File: config.mk
export PLATFORM = ihp-sg13g2
export DESIGN_NAME = alu_divider_flat
export DESIGN_NICKNAME = d
export VERILOG_FILES = /design/src/rtl/alu_divider_if.sv /design/src/rtl/alu_divider.sv /design/src/flat_wrapper.sv
export SDC_FILE = /design/constraint.sdc
export NUM_CORES = 1
export LEC_CHECK = 0
export ABC_CLOCK_PERIOD_IN_PS = 2200
export CAP_MARGIN = 10
export CORE_MARGIN = 20
export CORE_UTILIZATION = 60
export DETAILED_ROUTE_END_ITERATION = 10
export DONT_BUFFER_PORTS = 1
export PLACE_DENSITY = 0.79
export SLEW_MARGIN = 5
export SYNTH_ARGS = -nofsm -noshare
export SYNTH_HDL_FRONTEND = slang
export SYNTH_SLANG_ARGS = --single-unit
export TNS_END_PERCENT = 1
File: constraint.sdc
create_clock -name clock -period 2.2 [get_ports clock]
set_input_delay 0.11 -clock clock [delete_from_list [all_inputs] [get_ports clock]]
set_output_delay 0.11 -clock clock [all_outputs]
set_load 0.02 [all_outputs]
File: src/rtl/alu_divider_if.sv
`default_nettype none
// ============================================================================
//  Module      : alu_divider_if
//  Description : Request/result bundle for the 8-bit by 4-bit divider.
//  Revision    : 1.0  initial release
// ============================================================================
interface alu_divider_if;
    logic       start;
    logic [7:0] dividend;
    logic [3:0] divisor;
    logic [7:0] quotient;
    logic [3:0] remainder;
    logic       busy;
    logic       done;
    logic       div_by_zero;

    modport master (
        output start, dividend, divisor,
        input  quotient, remainder, busy, done, div_by_zero
    );

    modport slave (
        input  start, dividend, divisor,
        output quotient, remainder, busy, done, div_by_zero
    );
endinterface
`default_nettype wire

File: src/rtl/alu_divider.sv
`default_nettype none
// ============================================================================
//  Module      : alu_divider
//  Description : Unsigned 8/4 restoring divider, one quotient bit per cycle.
//  Revision    : 1.0  initial release
// ============================================================================
module alu_divider (
    input  wire logic     clock,
    input  wire logic     reset,
    alu_divider_if.slave  bus
);

    localparam logic [1:0] S_IDLE = 2'd0;
    localparam logic [1:0] S_RUN  = 2'd1;
    localparam logic [1:0] S_DONE = 2'd2;

    localparam logic [3:0] c_steps = 4'd8;

    logic [1:0] r_state;
    logic [7:0] r_shift;   // dividend bits shift out MSB-first, quotient bits shift in
    logic [3:0] r_dvs;
    logic [4:0] r_prem;
    logic [3:0] r_cnt;
    logic [7:0] r_quotient;
    logic [3:0] r_remainder;
    logic       r_busy;
    logic       r_done;
    logic       r_dbz;

    logic [4:0] w_trial;
    logic [4:0] w_diff;
    logic       w_ge;
    logic [4:0] w_next_prem;
    logic [7:0] w_next_shift;
    logic       w_unused_prem_msb;

    // Partial remainder stays below the divisor, so its MSB is always zero before the shift.
    assign w_unused_prem_msb = r_prem[4];
    assign w_trial      = {r_prem[3:0], r_shift[7]};
    assign w_diff       = w_trial - {1'b0, r_dvs};
    assign w_ge         = (w_trial >= {1'b0, r_dvs});
    assign w_next_prem  = w_ge ? w_diff : w_trial;
    assign w_next_shift = {r_shift[6:0], w_ge};

    always_ff @(posedge clock or posedge reset) begin
        if (reset) begin
            r_state     <= S_IDLE;
            r_shift     <= 8'd0;
            r_dvs       <= 4'd0;
            r_prem      <= 5'd0;
            r_cnt       <= 4'd0;
            r_quotient  <= 8'd0;
            r_remainder <= 4'd0;
            r_busy      <= 1'b0;
            r_done      <= 1'b0;
            r_dbz       <= 1'b0;
        end else begin
            case (r_state)
                S_IDLE: begin
                    if (bus.start) begin
                        if (bus.divisor == 4'd0) begin
                            r_quotient  <= 8'hFF;
                            r_remainder <= bus.dividend[3:0];
                            r_dbz       <= 1'b1;
                            r_done      <= 1'b1;
                            r_state     <= S_DONE;
                        end else begin
                            r_shift <= bus.dividend;
                            r_dvs   <= bus.divisor;
                            r_prem  <= 5'd0;
                            r_cnt   <= c_steps;
                            r_busy  <= 1'b1;
                            r_state <= S_RUN;
                        end
                    end
                end
                S_RUN: begin
                    r_shift <= w_next_shift;
                    r_prem  <= w_next_prem;
                    r_cnt   <= r_cnt - 4'd1;
                    // Last step: publish the freshly completed quotient and remainder.
                    if (r_cnt == 4'd1) begin
                        r_quotient  <= w_next_shift;
                        r_remainder <= w_next_prem[3:0];
                        r_dbz       <= 1'b0;
                        r_done      <= 1'b1;
                        r_busy      <= 1'b0;
                        r_state     <= S_DONE;
                    end
                end
                S_DONE: begin
                    r_done  <= 1'b0;
                    r_state <= S_IDLE;
                end
                default: begin
                    r_done  <= 1'b0;
                    r_busy  <= 1'b0;
                    r_state <= S_IDLE;
                end
            endcase
        end
    end

    assign bus.quotient    = r_quotient;
    assign bus.remainder   = r_remainder;
    assign bus.busy        = r_busy;
    assign bus.done        = r_done;
    assign bus.div_by_zero = r_dbz;

endmodule
`default_nettype wire

File: src/flat_wrapper.sv
// flat-port wrapper written by rule: the top's interface ports become plain ports
module alu_divider_flat 
  (clock, reset, bus_start, bus_dividend, bus_divisor, bus_quotient, bus_remainder, bus_busy, bus_done, bus_div_by_zero);
  alu_divider_if bus_i ();
  input  wire logic clock;
  input  wire logic reset;
  input wire logic [$bits(bus_i.start)-1:0] bus_start;
  input wire logic [$bits(bus_i.dividend)-1:0] bus_dividend;
  input wire logic [$bits(bus_i.divisor)-1:0] bus_divisor;
  output wire logic [$bits(bus_i.quotient)-1:0] bus_quotient;
  output wire logic [$bits(bus_i.remainder)-1:0] bus_remainder;
  output wire logic [$bits(bus_i.busy)-1:0] bus_busy;
  output wire logic [$bits(bus_i.done)-1:0] bus_done;
  output wire logic [$bits(bus_i.div_by_zero)-1:0] bus_div_by_zero;
  assign bus_i.start = bus_start;
  assign bus_i.dividend = bus_dividend;
  assign bus_i.divisor = bus_divisor;
  assign bus_quotient = bus_i.quotient;
  assign bus_remainder = bus_i.remainder;
  assign bus_busy = bus_i.busy;
  assign bus_done = bus_i.done;
  assign bus_div_by_zero = bus_i.div_by_zero;
  alu_divider u_core (.clock(clock), .reset(reset), .bus(bus_i));
endmodule
# Word level (Yosys, flattened, before mapping)
# Cells that the tools add are included.
[word_totals] in_bits=15 register_bits=37
[op_classes] mux=31 add_sub_neg=2 order_cmp=1 n_eq_ne=7 bitwise=2 n_reduce_logical=9
[op_table] cell="8-bit two-way mux" n=5
[op_table] cell="4-bit two-way mux" n=8
[op_table] cell="8-bit case mux with 2 select lines" n=2
[op_table] cell="4-bit case mux with 2 select lines" n=3
[op_table] cell="3-bit AND reduction" n=3
[op_table] cell="4-bit AND reduction" n=2
[op_table] cell="1-bit two-way mux" n=6
[op_table] cell="2-bit two-way mux" n=3
[op_table] cell="5-bit by 4-bit greater-or-equal comparator with 1-bit output" n=1
[op_table] cell="4-bit by 1-bit equality test with 1-bit output (second input constant)" n=1
[op_table] cell="4-bit logical NOT" n=1
[op_table] cell="2-bit by 1-bit != test with 1-bit output (second input constant)" n=2
[op_table] cell="2-bit != test (second input constant)" n=2
[op_table] cell="1-bit case mux with 2 select lines" n=2
[op_table] cell="2-bit case mux with 2 select lines" n=1
[op_table] cell="4-bit by 1-bit subtractor with 4-bit output (second input constant)" n=1
[op_table] cell="4-bit subtractor" n=1
[op_table] cell="1-bit case mux with 3 select lines" n=1
[op_table] cell="2-bit by 1-bit equality test with 1-bit output (second input constant)" n=1
[op_table] cell="2-bit equality test (second input constant)" n=1
[op_table] cell="2-bit logical NOT" n=1
[op_table] cell="1-bit inverter" n=2
[op_table] cell="2-bit AND reduction" n=1
[op_table] cell="2-bit nonzero test" n=1

# Longest topological paths before layout
# Gate-level depths: netlist (run 1).
[depth] word_depth=4 mapped_depth=8 mapped_depth_nobuf=5

# Worst setup path after synthesis (run 1)
# No wires, ideal clock.
[synth_path] path_type="register to register" start="reg u_core.r_prem[2]" end="reg u_core.r_remainder[0] (netlist: u_core.bus.remainder[0])" setup_time_ps=122 t_required_ps=2078 arrival_time_ps=851 path_stages_with_launch=6 setup_slack_ps=1227 cell_sequence="dfrbpq_1 > nor2b_2 > o21ai_1 > a221oi_1 > nand4_1 > nand4_1"
[synth_via] elab_chain_len=4
[synth_lines] item="from (decl)" line_no="alu_divider.sv:22" text="logic [4:0] r_prem;"
[synth_lines] item="from (signal assigned)" line_no="alu_divider.sv:79" text="r_prem <= w_next_prem;"
[synth_lines] item="5-bit by 4-bit greater-or-equal comparator with 1-bit output" line_no="alu_divider.sv:41" text="assign w_ge = (w_trial >= {1'b0, r_dvs});"
[synth_lines] item="4-bit two-way mux" line_no="alu_divider.sv:42" text="assign w_next_prem = w_ge ? w_diff : w_trial;"
[synth_lines] item="4-bit two-way mux" line_no="alu_divider.sv:82" text="if (r_cnt == 4'd1) begin"
[synth_lines] item="4-bit case mux with 2 select lines" line_no="alu_divider.sv:58" text="case (r_state)"
[synth_lines] item="to (signal assigned)" line_no="alu_divider.sv:63" text="r_remainder <= bus.dividend[3:0];"
[synth_lines] item="to (signal assigned)" line_no="alu_divider.sv:84" text="r_remainder <= w_next_prem[3:0];"
[synth_lines] item="to (decl)" line_no="alu_divider.sv:25" text="logic [3:0] r_remainder;"
# Every way passes these cells. The select of a mux whose other input is x is not followed.
# A chain may end at the register's enable or synchronous reset.

# Worst setup path after layout (run 1)
[layout_path] start="reg u_core.r_state[0]" end="reg u_core.r_remainder[3] (netlist: u_core.bus.remainder[3])"
[layout_via] elab_chain_len=3 elab_cells_between_ends=8
[layout_lines] item="from (decl)" line_no="alu_divider.sv:19" text="logic [1:0] r_state;"
[layout_lines] item="from (signal assigned)" line_no="alu_divider.sv:47" text="r_state <= S_IDLE;"
[layout_lines] item="from (signal assigned)" line_no="alu_divider.sv:66" text="r_state <= S_DONE;"
[layout_lines] item="from (signal assigned)" line_no="alu_divider.sv:73" text="r_state <= S_RUN;"
[layout_lines] item="2-bit by 1-bit equality test with 1-bit output / 2-bit logical NOT (equally long branches)" line_no="alu_divider.sv:58"
[layout_lines] item="2-bit by 1-bit != test with 1-bit output (no source line) (tied with other cells)"
[layout_lines] item="4-bit AND reduction (no source line)"
# Several ways; a longest one is shown, not always the timed one.

==> results of run 1 <==
==> worst max path at each step <==
| stage | start | end | slack, ns |
|---|---|---|---|
| after floorplan | u_core.r_prem[2] | u_core.bus.remainder[0] | 1.23 |
| after global placement | u_core.r_state[0] | u_core.bus.quotient[0] | 0.93 |
| after detailed placement | u_core.r_state[0] | u_core.bus.remainder[3] | 0.79 |
| after CTS | u_core.r_state[0] | u_core.bus.remainder[3] | 0.77 |
| after global routing | u_core.r_state[0] | u_core.bus.remainder[3] | 0.63 |
| final | u_core.r_state[0] | u_core.bus.remainder[3] | 0.73 |
==> flip-flops by register name, indices dropped and copies added, names as in the netlist <==
name,count
u_core.bus.quotient,8
u_core.r_shift,8
u_core.bus.remainder,4
u_core.r_cnt,4
u_core.r_dvs,4
u_core.r_prem,4
u_core.r_state,2
u_core.bus.busy,1
u_core.bus.div_by_zero,1
u_core.bus.done,1
==> final cells by class <==
cell class              instances  area (µm²)
flip-flops and latches         37        1810
clock inverters                 3        16.3
repair buffers                 18         167
fillers                       254        1750
inverters                      21         114
clock buffers                   9         131
multi-input cells             146        1490
==> stage by stage <==
| stage | cells | area (µm²) | hold WS, ns | worst slack (ns) | util |
|---|---|---|---|---|---|
| after floorplan | 213 | 3530 | 0.206 | 1.23 | - |
| after global placement | 218 | 3520 | 0.210 | 0.928 | 0.642 |
| after detailed placement | 218 | 3520 | 0.214 | 0.787 | 0.642 |
| after CTS | 233 | 3710 | 0.00960 | 0.770 | 0.678 |
| after global routing | 234 | 3730 | 0.0877 | 0.633 | 0.681 |
| final | 234 | 3730 | 0.0958 | 0.733 | 0.681 |
==> cell usage after synthesis <==
cell type,number
o21ai_1,38
dfrbpq_1,37
inv_1,21
nand2_1,16
a21oi_1,15
mux2_1,12
nand2b_1,10
nor2b_1,9
nor2_1,8
nor3_1,6
a21o_1,4
nor4_1,4
buf_1,3
buf_2,3
nand3_1,3
nand4_1,3
nor2b_2,3
a221oi_1,2
a22oi_1,2
buf_8,2
or2_1,2
xnor2_1,2
and2_1,1
and3_1,1
and4_1,1
buf_4,1
nand3b_1,1
nor3_2,1
nor4_2,1
or3_1,1
==> metal layers <==
metal   GRT usage  wire length (µm)  vias to the layer above
Metal4    0.00138               243                        0
Metal1          -                 -                      805
Metal5          0                 0                        -
Metal2      0.186              3510                      738
Metal3     0.0960              2650                       56
==> kinds of logic (layout without fill, tap and decap cells) <==
| logic type | Yosys count | count (layout) | synth area share |
|---|---|---|---|
| AND/OR/NAND/NOR | 71 | 71 | 0.187 |
| AO/OA/AOI/OAI | 61 | 61 | 0.165 |
| flip-flops | 37 | 37 | 0.514 |
| buffers and inverters | 30 | 51 | 0.0638 |
| multiplexers | 12 | 12 | 0.0617 |
| XOR/XNOR | 2 | 2 | 0.00823 |
==> tightest hold or removal path, cell delays in order <==
cell,delay [ns]
nor2b_1,0.07
a21oi_1,0.05
a21oi_1,0.06
==> power by group through the flow <==
stage / clock network, mW / registers, mW / logic [mW]
after floorplan: 0 / 1.54 / 0.670
after global placement: 0 / 1.60 / 0.769
after detailed placement: 0 / 1.61 / 0.807
after CTS: 0.312 / 1.60 / 0.818
after global routing: 0.339 / 1.63 / 0.922
final: 0.307 / 1.60 / 0.830
==> impl_metrics.py, run 1 <==
metrics = {
    "status": {
        "result_of_the_run": "finished, final reports clean",
    },
    "floorplan": {
        "die_y_um": 117,
        "die_width_um": 117,
        "core_area_um2": 5480,
        "dieArea_um2": 13600,
        "core.rowCount": 19,
        "pin_count": 30,
        "tapcell.inserted": 0,
        "start_util": 0.643,
    },
    "critical_path": {
        "crit_slowest_cell": "dfrbpq_1",
        "rr_startpoint": "u_core.r_state[0]",
        "critical-path-top-delay-family": "simple AND/OR/NAND/NOR gates",
        "r2r-end": "u_core.bus.remainder[3]",
        "setup.worst_path.end_class": "flop",
        "critPathRequiredTime_ns": 2.29,
        "cp.buffers_inverters": 2,
        "worst_ep_arrival_time_ns": 1.56,
        "max_stage_delay_ns": 0.24,
        "reg2reg_setup_slack_ns": 0.73,
        "timing.critical_path.depth": 7,
        "worstRegToRegCells": 7,
        "timing.critical_path.fanout_max": 8,
        "crit_top_cell": "buf_1",
        "critPathLaunchType": "flop",
        "crit_type": "flop to flop",
        "path_cells": "nor2b_2 -> nand3_1 -> o21ai_1 -> buf_1 -> buf_1 -> nor2_1 -> a21oi_1",
    },
    "clock_network": {
        "worstSkewPairLatency_ns": 0.22,
        "cts-resized-gates": 0,
        "cts_hold_buf": 3,
        "cts_root_buffer": "buf_4",
        "clockBufferDepth": 2,
        "clkSinkCount": 37,
        "clk_pin_slew_worst_paths_ns": 0.04,
        "cts_made_buffers": 9,
        "postCtsSetupBuffers": 0,
        "cts.htree.levels": 3,
        "cts_tree": "built",
    },
    "timing": {
        "fmax_mhz": 682,
        "final-hold-violation-count": 0,
        "timing.slew.headroom": 0.857,
        "timing.final.crit_period_ns": 1.47,
        "slew_viol_final": 0,
        "clock-skew-final_ns": 0.00722,
        "totalNegativeSetupSlack_ns": 0,
        "report.final.setup_viol": 0,
        "finalCritPeriodShare": 0.667,
        "rsz0062_at_grt": "false",
        "max_fanout_violation_count": 0,
        "max_slew.worst_pin.slew_ns": 0.359,
    },
    "yosys": {
        "synth.distinct_cells": 30,
        "synth_top_cells_by_area": "dfrbpq_1 (51%), o21ai_1 (9.8%), mux2_1 (6.2%), a21oi_1 (3.9%), nand2_1 (3.3%)",
        "synth_top_cell_by_area": "dfrbpq_1",
        "postSynthAreaPerCell_um2": 16.6,
        "synth_cells": 213,
        "netlist_area_um2": 3530,
        "postSynthRegisterBits": 37,
        "synthesis.yosys.warnings": 1,
        "synth_nets": 228,
        "proportion_of_netlist_area_held_by_the_largest_area_contributor": 0.514,
        "synth_seq_area_share": 0.514,
    },
    "min_path": {
        "hold_end": "u_core.r_shift[0]",
        "hold_path_startpoint": "bus_dividend[0]",
        "worst_hold_path.num_cells": 3,
        "hold_path_class": "input pin to flop",
    },
    "power": {
        "switchingPower_mw": 0.866,
        "share_comb_of_total_power": 0.304,
        "p_leak_nw": 132,
        "power.internal_mw": 1.87,
        "netSwitchingFraction": 0.317,
        "totalPowerFinal_mw": 2.73,
        "power.sequential.fraction": 0.584,
        "power.density_nw_per_um2": 733,
        "pwr-share-clk": 0.112,
        "vdd_ir_drop_max_uv": 5610,
    },
    "placement": {
        "routabilityCongestion": 0.494,
        "dp_hpwl_mm": 4.97,
        "portBuffers": 0,
    },
    "final_layout": {
        "design.final.nets": 248,
        "fraction_of_final_layout_cells_with_drive_strength_greater_than_1": 0.0598,
        "antenna-diode-count": 0,
        "area_delta_synth_final_pct": 5.76,
        "mostFrequentLayoutCells": "o21ai_1 (38), dfrbpq_1 (37), inv_1 (24), nand2_1 (16), a21oi_1 (15)",
        "layout_commonest_cell": "o21ai_1",
    },
    "grt": {
        "grt_pass1_vias": 1588,
        "grt_first_pass_wirelength_mm": 10.2,
        "pin_count_of_the_biggest_net_entering_global_routing": 9,
        "grt_overflow": 0,
        "antenna_found_initial": 0,
        "globalRouteTotalUtil": 0.0678,
    },
    "routing": {
        "detailedRoute.firstPassIterationCount": 4,
        "vias_per_cell": 6.83,
        "drc": 0,
        "route.detailed.wl_per_inst_um": 27.3,
        "wl_mm": 6.40,
        "dr.first_iter.drc_count": 188,
        "vias_after_detailed_routing": 1599,
        "detail-route-antenna-nets": 0,
    },
    "job": {
        "maxCapViolations": 0,
    },
}
No activity file was read; power rests on OpenSTA's default activity.
==> inputs of run 2 (changes only) <==
--- a/config.mk
+++ b/config.mk
@@ -5,7 +5,7 @@
 export SDC_FILE = /design/constraint.sdc
 export NUM_CORES = 1
 export LEC_CHECK = 0
-export ABC_CLOCK_PERIOD_IN_PS = 2200
+export ABC_CLOCK_PERIOD_IN_PS = 1400
 export CAP_MARGIN = 10
 export CORE_MARGIN = 20
 export CORE_UTILIZATION = 60
==> constraint.sdc (replaced) <==
create_clock -name clock -period 1.4 [get_ports clock]
set_input_delay 0.07 -clock clock [delete_from_list [all_inputs] [get_ports clock]]
set_output_delay 0.07 -clock clock [all_outputs]
set_load 0.02 [all_outputs]
==> run 2 against run 1 <==
Net effect:
- via count grew 0.50%
- count of clock-buffer cells in the layout unchanged
- combinational power increased by 61%
- critical path depth did not move
- sequential power is 57% higher
==> impl_metrics.py, run 2 (same netlist as run 1, synthesis figures left out) <==
metrics = {
    "routing": {
        "wl_metal4_um": 303,
        "drc": 0,
        "route.detailed.wl_per_inst_um": 27.2,
        "detailedRoute.firstPassIterationCount": 4,
        "detail_route.wirelength.metal2_mm": 3.58,
        "detail-route-antenna-nets": 0,
        "vias_after_detailed_routing": 1607,
        "dr.first_iter.drc_count": 151,
        "vias_per_cell": 6.72,
        "detailroute.wirelength.metal3_mm": 2.63,
        "wl_mm": 6.51,
    },
    "floorplan": {
        "dieArea_um2": 13600,
        "die_y_um": 117,
        "die_width_um": 117,
        "start_util": 0.643,
        "core_area_um2": 5480,
        "core.rowCount": 19,
        "tapcell.inserted": 0,
        "pin_count": 30,
    },
    "critical_path": {
        "worst_setup_path_startpoint": "u_core.r_state[0]",
        "worst_ep_arrival_time_ns": 1.36,
        "critPathLaunchType": "flop",
        "critPathRequiredTime_ns": 1.50,
        "reg2reg_setup_slack_ns": 0.14,
        "rr_startpoint": "u_core.r_state[0]",
        "path_cells": "nor2b_2 -> nand3_1 -> o21ai_1 -> buf_2 -> buf_1 -> nor2_1 -> a21oi_1",
        "worstSetupEndpoint": "u_core.bus.remainder[3]",
        "timing.critical_path.fanout_max": 8,
        "worstRegToRegCells": 7,
        "r2r-end": "u_core.bus.remainder[3]",
        "max_stage_delay_ns": 0.24,
        "crit_slowest_cell": "dfrbpq_1",
        "crit_type": "flop to flop",
        "setup.worst_path.end_class": "flop",
    },
    "final_layout": {
        "nFillCells": 266,
        "final_design_area_no_fill_um2": 3780,
        "design.final.nets": 253,
        "fraction_of_final_layout_cells_with_drive_strength_greater_than_1": 0.0711,
        "layoutNonFillerInstCount": 239,
        "antenna-diode-count": 0,
        "mostFrequentLayoutCells": "o21ai_1 (38), dfrbpq_1 (37), inv_1 (24), nand2_1 (16), buf_1 (16)",
        "layout_commonest_cell": "o21ai_1",
        "area_delta_synth_final_pct": 7.10,
    },
    "grt": {
        "grt_overflow": 0,
        "antenna_found_initial": 0,
        "grt_first_pass_wirelength_mm": 10.5,
        "globalRouteTotalUtil": 0.0695,
        "grt_pass1_vias": 1610,
        "pin_count_of_the_biggest_net_entering_global_routing": 9,
    },
    "clock_network": {
        "clockBufferDepth": 2,
        "cts.htree.levels": 3,
        "clk_pin_slew_worst_paths_ns": 0.04,
        "clkSinkCount": 37,
        "cts_tree": "built",
        "worstSkewPairLatency_ns": 0.22,
        "cts_made_buffers": 9,
        "cts_root_buffer": "buf_4",
    },
    "placement": {
        "dpl_worst_slack_ns": 0.183,
        "placed_cells": 223,
        "routabilityCongestion": 0.531,
        "detailed_place.area_um2": 3570,
        "dp_hpwl_mm": 5.11,
        "portBuffers": 0,
    },
    "job": {
        "maxCapViolations": 0,
    },
    "timing": {
        "rsz0062_at_grt": "false",
        "timing.slew.headroom": 0.875,
        "clock-skew-final_ns": 0.00549,
        "max_slew.worst_pin.slew_ns": 0.315,
        "fmax_mhz": 795,
        "max_fanout_violation_count": 0,
        "report.final.setup_viol": 0,
        "final-hold-violation-count": 0,
        "pnr_worst_setup_slack_ns": 0.143,
        "totalNegativeSetupSlack_ns": 0,
        "slew_viol_final": 0,
        "finalCritPeriodShare": 0.898,
        "timing.final.crit_period_ns": 1.26,
    },
    "min_path": {
        "hold_path_class": "input pin to flop",
    },
    "status": {
        "result_of_the_run": "finished, final reports clean",
    },
    "power": {
        "vdd_ir_drop_max_uv": 14800,
        "totalPowerFinal_mw": 4.33,
        "power.density_nw_per_um2": 1150,
        "p_leak_nw": 127,
    },
}
-- run 2: cell types whose count changed in the layout (fill, tap and decap cells not counted) --
cell	previous run	this run
buf_4	9	10
buf_1	14	16
buf_2	0	2
-- run 2: per-layer routing --
metal,up-vias,part of all wire,track usage
Metal1,816,-,-
Metal2,743,0.55,0.185
Metal3,48,0.40,0.0994
Metal4,0,0.047,0.00554
Metal5,-,0,0
-- run 2: area by class of cell --
cell class                 count  area (µm²)  share of cell area
inverter                      21         114              0.0303
sequential                    37        1810               0.480
clock inverter                 3        16.3             0.00432
clock buffer                   9         131              0.0346
timing repair buffer          23         214              0.0567
multi-input combinational    146        1490               0.394
-- run 2: per-stage QoR --
step                hold slack (ns)  utilization
floorplan                     0.166            -
global placement              0.170        0.650
detailed placement            0.173        0.650
CTS                          0.0594        0.689
global route                 0.0480        0.689
finish                       0.0627        0.689
-- run 2: what timing repair did --
item	CTS	global route
setup buffers	0	0
hold buffers	4	0
endpoints found under the setup margin	0	0
resized for setup	0	0
hold endpoints to repair	4	0
-- run 2: worst min path at each step --
stage	start	to	slack (ns)	cells after the start
3_3_place_gp	bus_divisor[0]	u_core.r_dvs[0]	0.17	2
5_1_grt	bus_dividend[7]	u_core.r_shift[7]	0.05	3
2_1_floorplan	bus_divisor[0]	u_core.r_dvs[0]	0.17	2
4_1_cts	bus_dividend[7]	u_core.r_shift[7]	0.06	3
3_5_place_dp	bus_divisor[0]	u_core.r_dvs[0]	0.17	2
6_report	bus_dividend[7]	u_core.r_shift[7]	0.06	3
-- run 2: power by group --
| part | switching [mW] | internal [mW] | total (mW) |
|---|---|---|---|
| logic | 0.744 | 0.597 | 1.34 |
| clock network | 0.236 | 0.242 | 0.478 |
| registers | 0.392 | 2.12 | 2.51 |
-- run 2: critical path: cells and delay by family, from the launching register on --
family / cells / cell delay (ns)
simple gates: 3 / 0.41
flops: 1 / 0.24
compound gates: 2 / 0.19
buf+inv: 2 / 0.31
==> inputs of run 3 (changes only) <==
--- a/config.mk
+++ b/config.mk
@@ -9,6 +9,7 @@
 export CAP_MARGIN = 10
 export CORE_MARGIN = 20
 export CORE_UTILIZATION = 60
+export CTS_BUF_LIST = sg13g2_buf_8
 export DETAILED_ROUTE_END_ITERATION = 10
 export DONT_BUFFER_PORTS = 1
 export PLACE_DENSITY = 0.79
==> run 3 against run 2 <==
Net effect:
- combinational power barely moved
- design area increased by 1.3%
- global-route usage up 0.082 points
- clock skew is 0.0027 ns lower
- setup slack improved by 0.0047 ns
- total power grew 6.4%
- die area stayed put
==> impl_metrics.py, run 3 (same netlist as run 1, synthesis figures left out) <==
metrics = {
    "final_layout": {
        "mostFrequentLayoutCells": "o21ai_1 (38), dfrbpq_1 (37), inv_1 (24), nand2_1 (16), buf_1 (16)",
        "layout_commonest_cell": "o21ai_1",
        "utilization": 0.698,
        "area_delta_synth_final_pct": 8.49,
        "antenna-diode-count": 0,
        "regArea_um2": 1810,
        "layoutNonFillerInstCount": 237,
        "multi_input_area_um2": 1490,
        "final_design_area_no_fill_um2": 3830,
        "fraction_of_final_layout_cells_with_drive_strength_greater_than_1": 0.0717,
        "nFillCells": 266,
        "design.final.nets": 251,
    },
    "critical_path": {
        "timing.critical_path.fanout_max": 8,
        "reg2reg_setup_slack_ns": 0.15,
        "worst_ep_arrival_time_ns": 1.30,
        "rr_startpoint": "u_core.r_state[0]",
        "r2r-end": "u_core.bus.remainder[3]",
        "max_stage_delay_ns": 0.23,
        "path_cells": "nor2b_2 -> nand3_1 -> o21ai_1 -> buf_2 -> buf_1 -> nor2_1 -> a21oi_1",
        "worstSetupEndpoint": "u_core.bus.remainder[3]",
        "crit_slowest_cell": "dfrbpq_1",
        "critPathRequiredTime_ns": 1.44,
        "worstRegToRegCells": 7,
        "crit_type": "flop to flop",
        "setup.worst_path.end_class": "flop",
        "critPathLaunchType": "flop",
        "worst_setup_path_startpoint": "u_core.r_state[0]",
    },
    "grt": {
        "grt_overflow": 0,
        "grt_first_pass_wirelength_mm": 10.4,
        "globalRouteTotalUtil": 0.0704,
        "grt_pass1_vias": 1614,
        "antenna_found_initial": 0,
        "pin_count_of_the_biggest_net_entering_global_routing": 9,
    },
    "placement": {
        "placed_cells": 223,
        "detailed_place.area_um2": 3570,
        "routabilityCongestion": 0.531,
        "dp_hpwl_mm": 5.11,
        "portBuffers": 0,
        "dpl_worst_slack_ns": 0.183,
    },
    "power": {
        "totalPowerFinal_mw": 4.60,
        "power.density_nw_per_um2": 1200,
        "vdd_ir_drop_max_uv": 11400,
        "p_leak_nw": 125,
    },
    "min_path": {
        "hold_path_class": "input pin to flop",
    },
    "clock_network": {
        "cts_tree": "built",
        "postCtsSetupBuffers": 0,
        "worstSkewPairLatency_ns": 0.17,
        "clk_pin_slew_worst_paths_ns": 0.03,
        "cts-resized-gates": 0,
        "cts.htree.levels": 3,
        "cts_made_buffers": 9,
        "clkSinkCount": 37,
        "clockBufferDepth": 2,
        "cts_root_buffer": "buf_8",
    },
    "status": {
        "result_of_the_run": "finished, final reports clean",
    },
    "floorplan": {
        "pin_count": 30,
        "tapcell.inserted": 0,
        "die_y_um": 117,
        "start_util": 0.643,
        "die_width_um": 117,
        "core.rowCount": 19,
        "dieArea_um2": 13600,
        "core_area_um2": 5480,
    },
    "timing": {
        "max_slew.worst_pin.slew_ns": 0.320,
        "clock-skew-final_ns": 0.00275,
        "fmax_mhz": 798,
        "slew_viol_final": 0,
        "final-hold-violation-count": 0,
        "timing.slew.headroom": 0.872,
        "totalNegativeSetupSlack_ns": 0,
        "report.final.setup_viol": 0,
        "pnr_worst_setup_slack_ns": 0.147,
        "max_fanout_violation_count": 0,
        "holdWs_ns": 0.0183,
        "finalCritPeriodShare": 0.895,
        "timing.final.crit_period_ns": 1.25,
        "rsz0062_at_grt": "false",
    },
    "routing": {
        "drc": 0,
        "vias_after_detailed_routing": 1612,
        "dr.first_iter.drc_count": 152,
        "wl_mm": 6.51,
        "vias_per_cell": 6.80,
        "detailedRoute.firstPassIterationCount": 4,
        "detail-route-antenna-nets": 0,
        "route.detailed.wl_per_inst_um": 27.5,
    },
    "job": {
        "maxCapViolations": 0,
    },
}
-- run 3: cell count changes in the layout (fill, tap and decap cells not counted), sizes merged --
cell / delta
dlygate4sd3: -2
-- run 3: timing repair --
item,4_1_cts,5_1_grt
endpoints found under the hold margin,2,0
hold buffers,2,0
endpoints found under the setup margin,0,0
-- run 3: where the power goes --
part	switching, mW	total [mW]	internal [mW]
clock network	0.278	0.755	0.477
logic	0.742	1.34	0.594
registers	0.392	2.51	2.12
total	1.41	4.60	3.19
-- run 3: final cells by class --
class,instances,area share
clock inverters,3,0.00427
inverters,21,0.0299
flip-flops and latches,37,0.474
multi-input cells,146,0.389
clock buffers,9,0.0555
repair buffers,21,0.0474
-- run 3: how the worst min path moves through the flow --
stage | start | to | slack [ns] | cells past startpoint
final | bus_divisor[2] | u_core.r_dvs[2] | 0.02 | 2
after global routing | bus_divisor[2] | u_core.r_dvs[2] | 0.02 | 2
after CTS | bus_divisor[2] | u_core.r_dvs[2] | 0.01 | 2
after detailed placement | bus_divisor[0] | u_core.r_dvs[0] | 0.17 | 2
after global placement | bus_divisor[0] | u_core.r_dvs[0] | 0.17 | 2
after floorplan | bus_divisor[0] | u_core.r_dvs[0] | 0.17 | 2
-- run 3: routing by layer --
layer   routed length, µm  global-route usage
Metal4                462             0.00900
Metal3               2610               0.100
Metal5                  0                   0
Metal2               3440               0.185
-- run 3: worst max-delay path, delay by kind of cell, from the launching register on --
family                 cells  cell delay, ns
AO/OA/AOI/OAI              2            0.19
buffers and inverters      2            0.30
flip-flops                 1            0.23
AND/OR/NAND/NOR            3            0.41
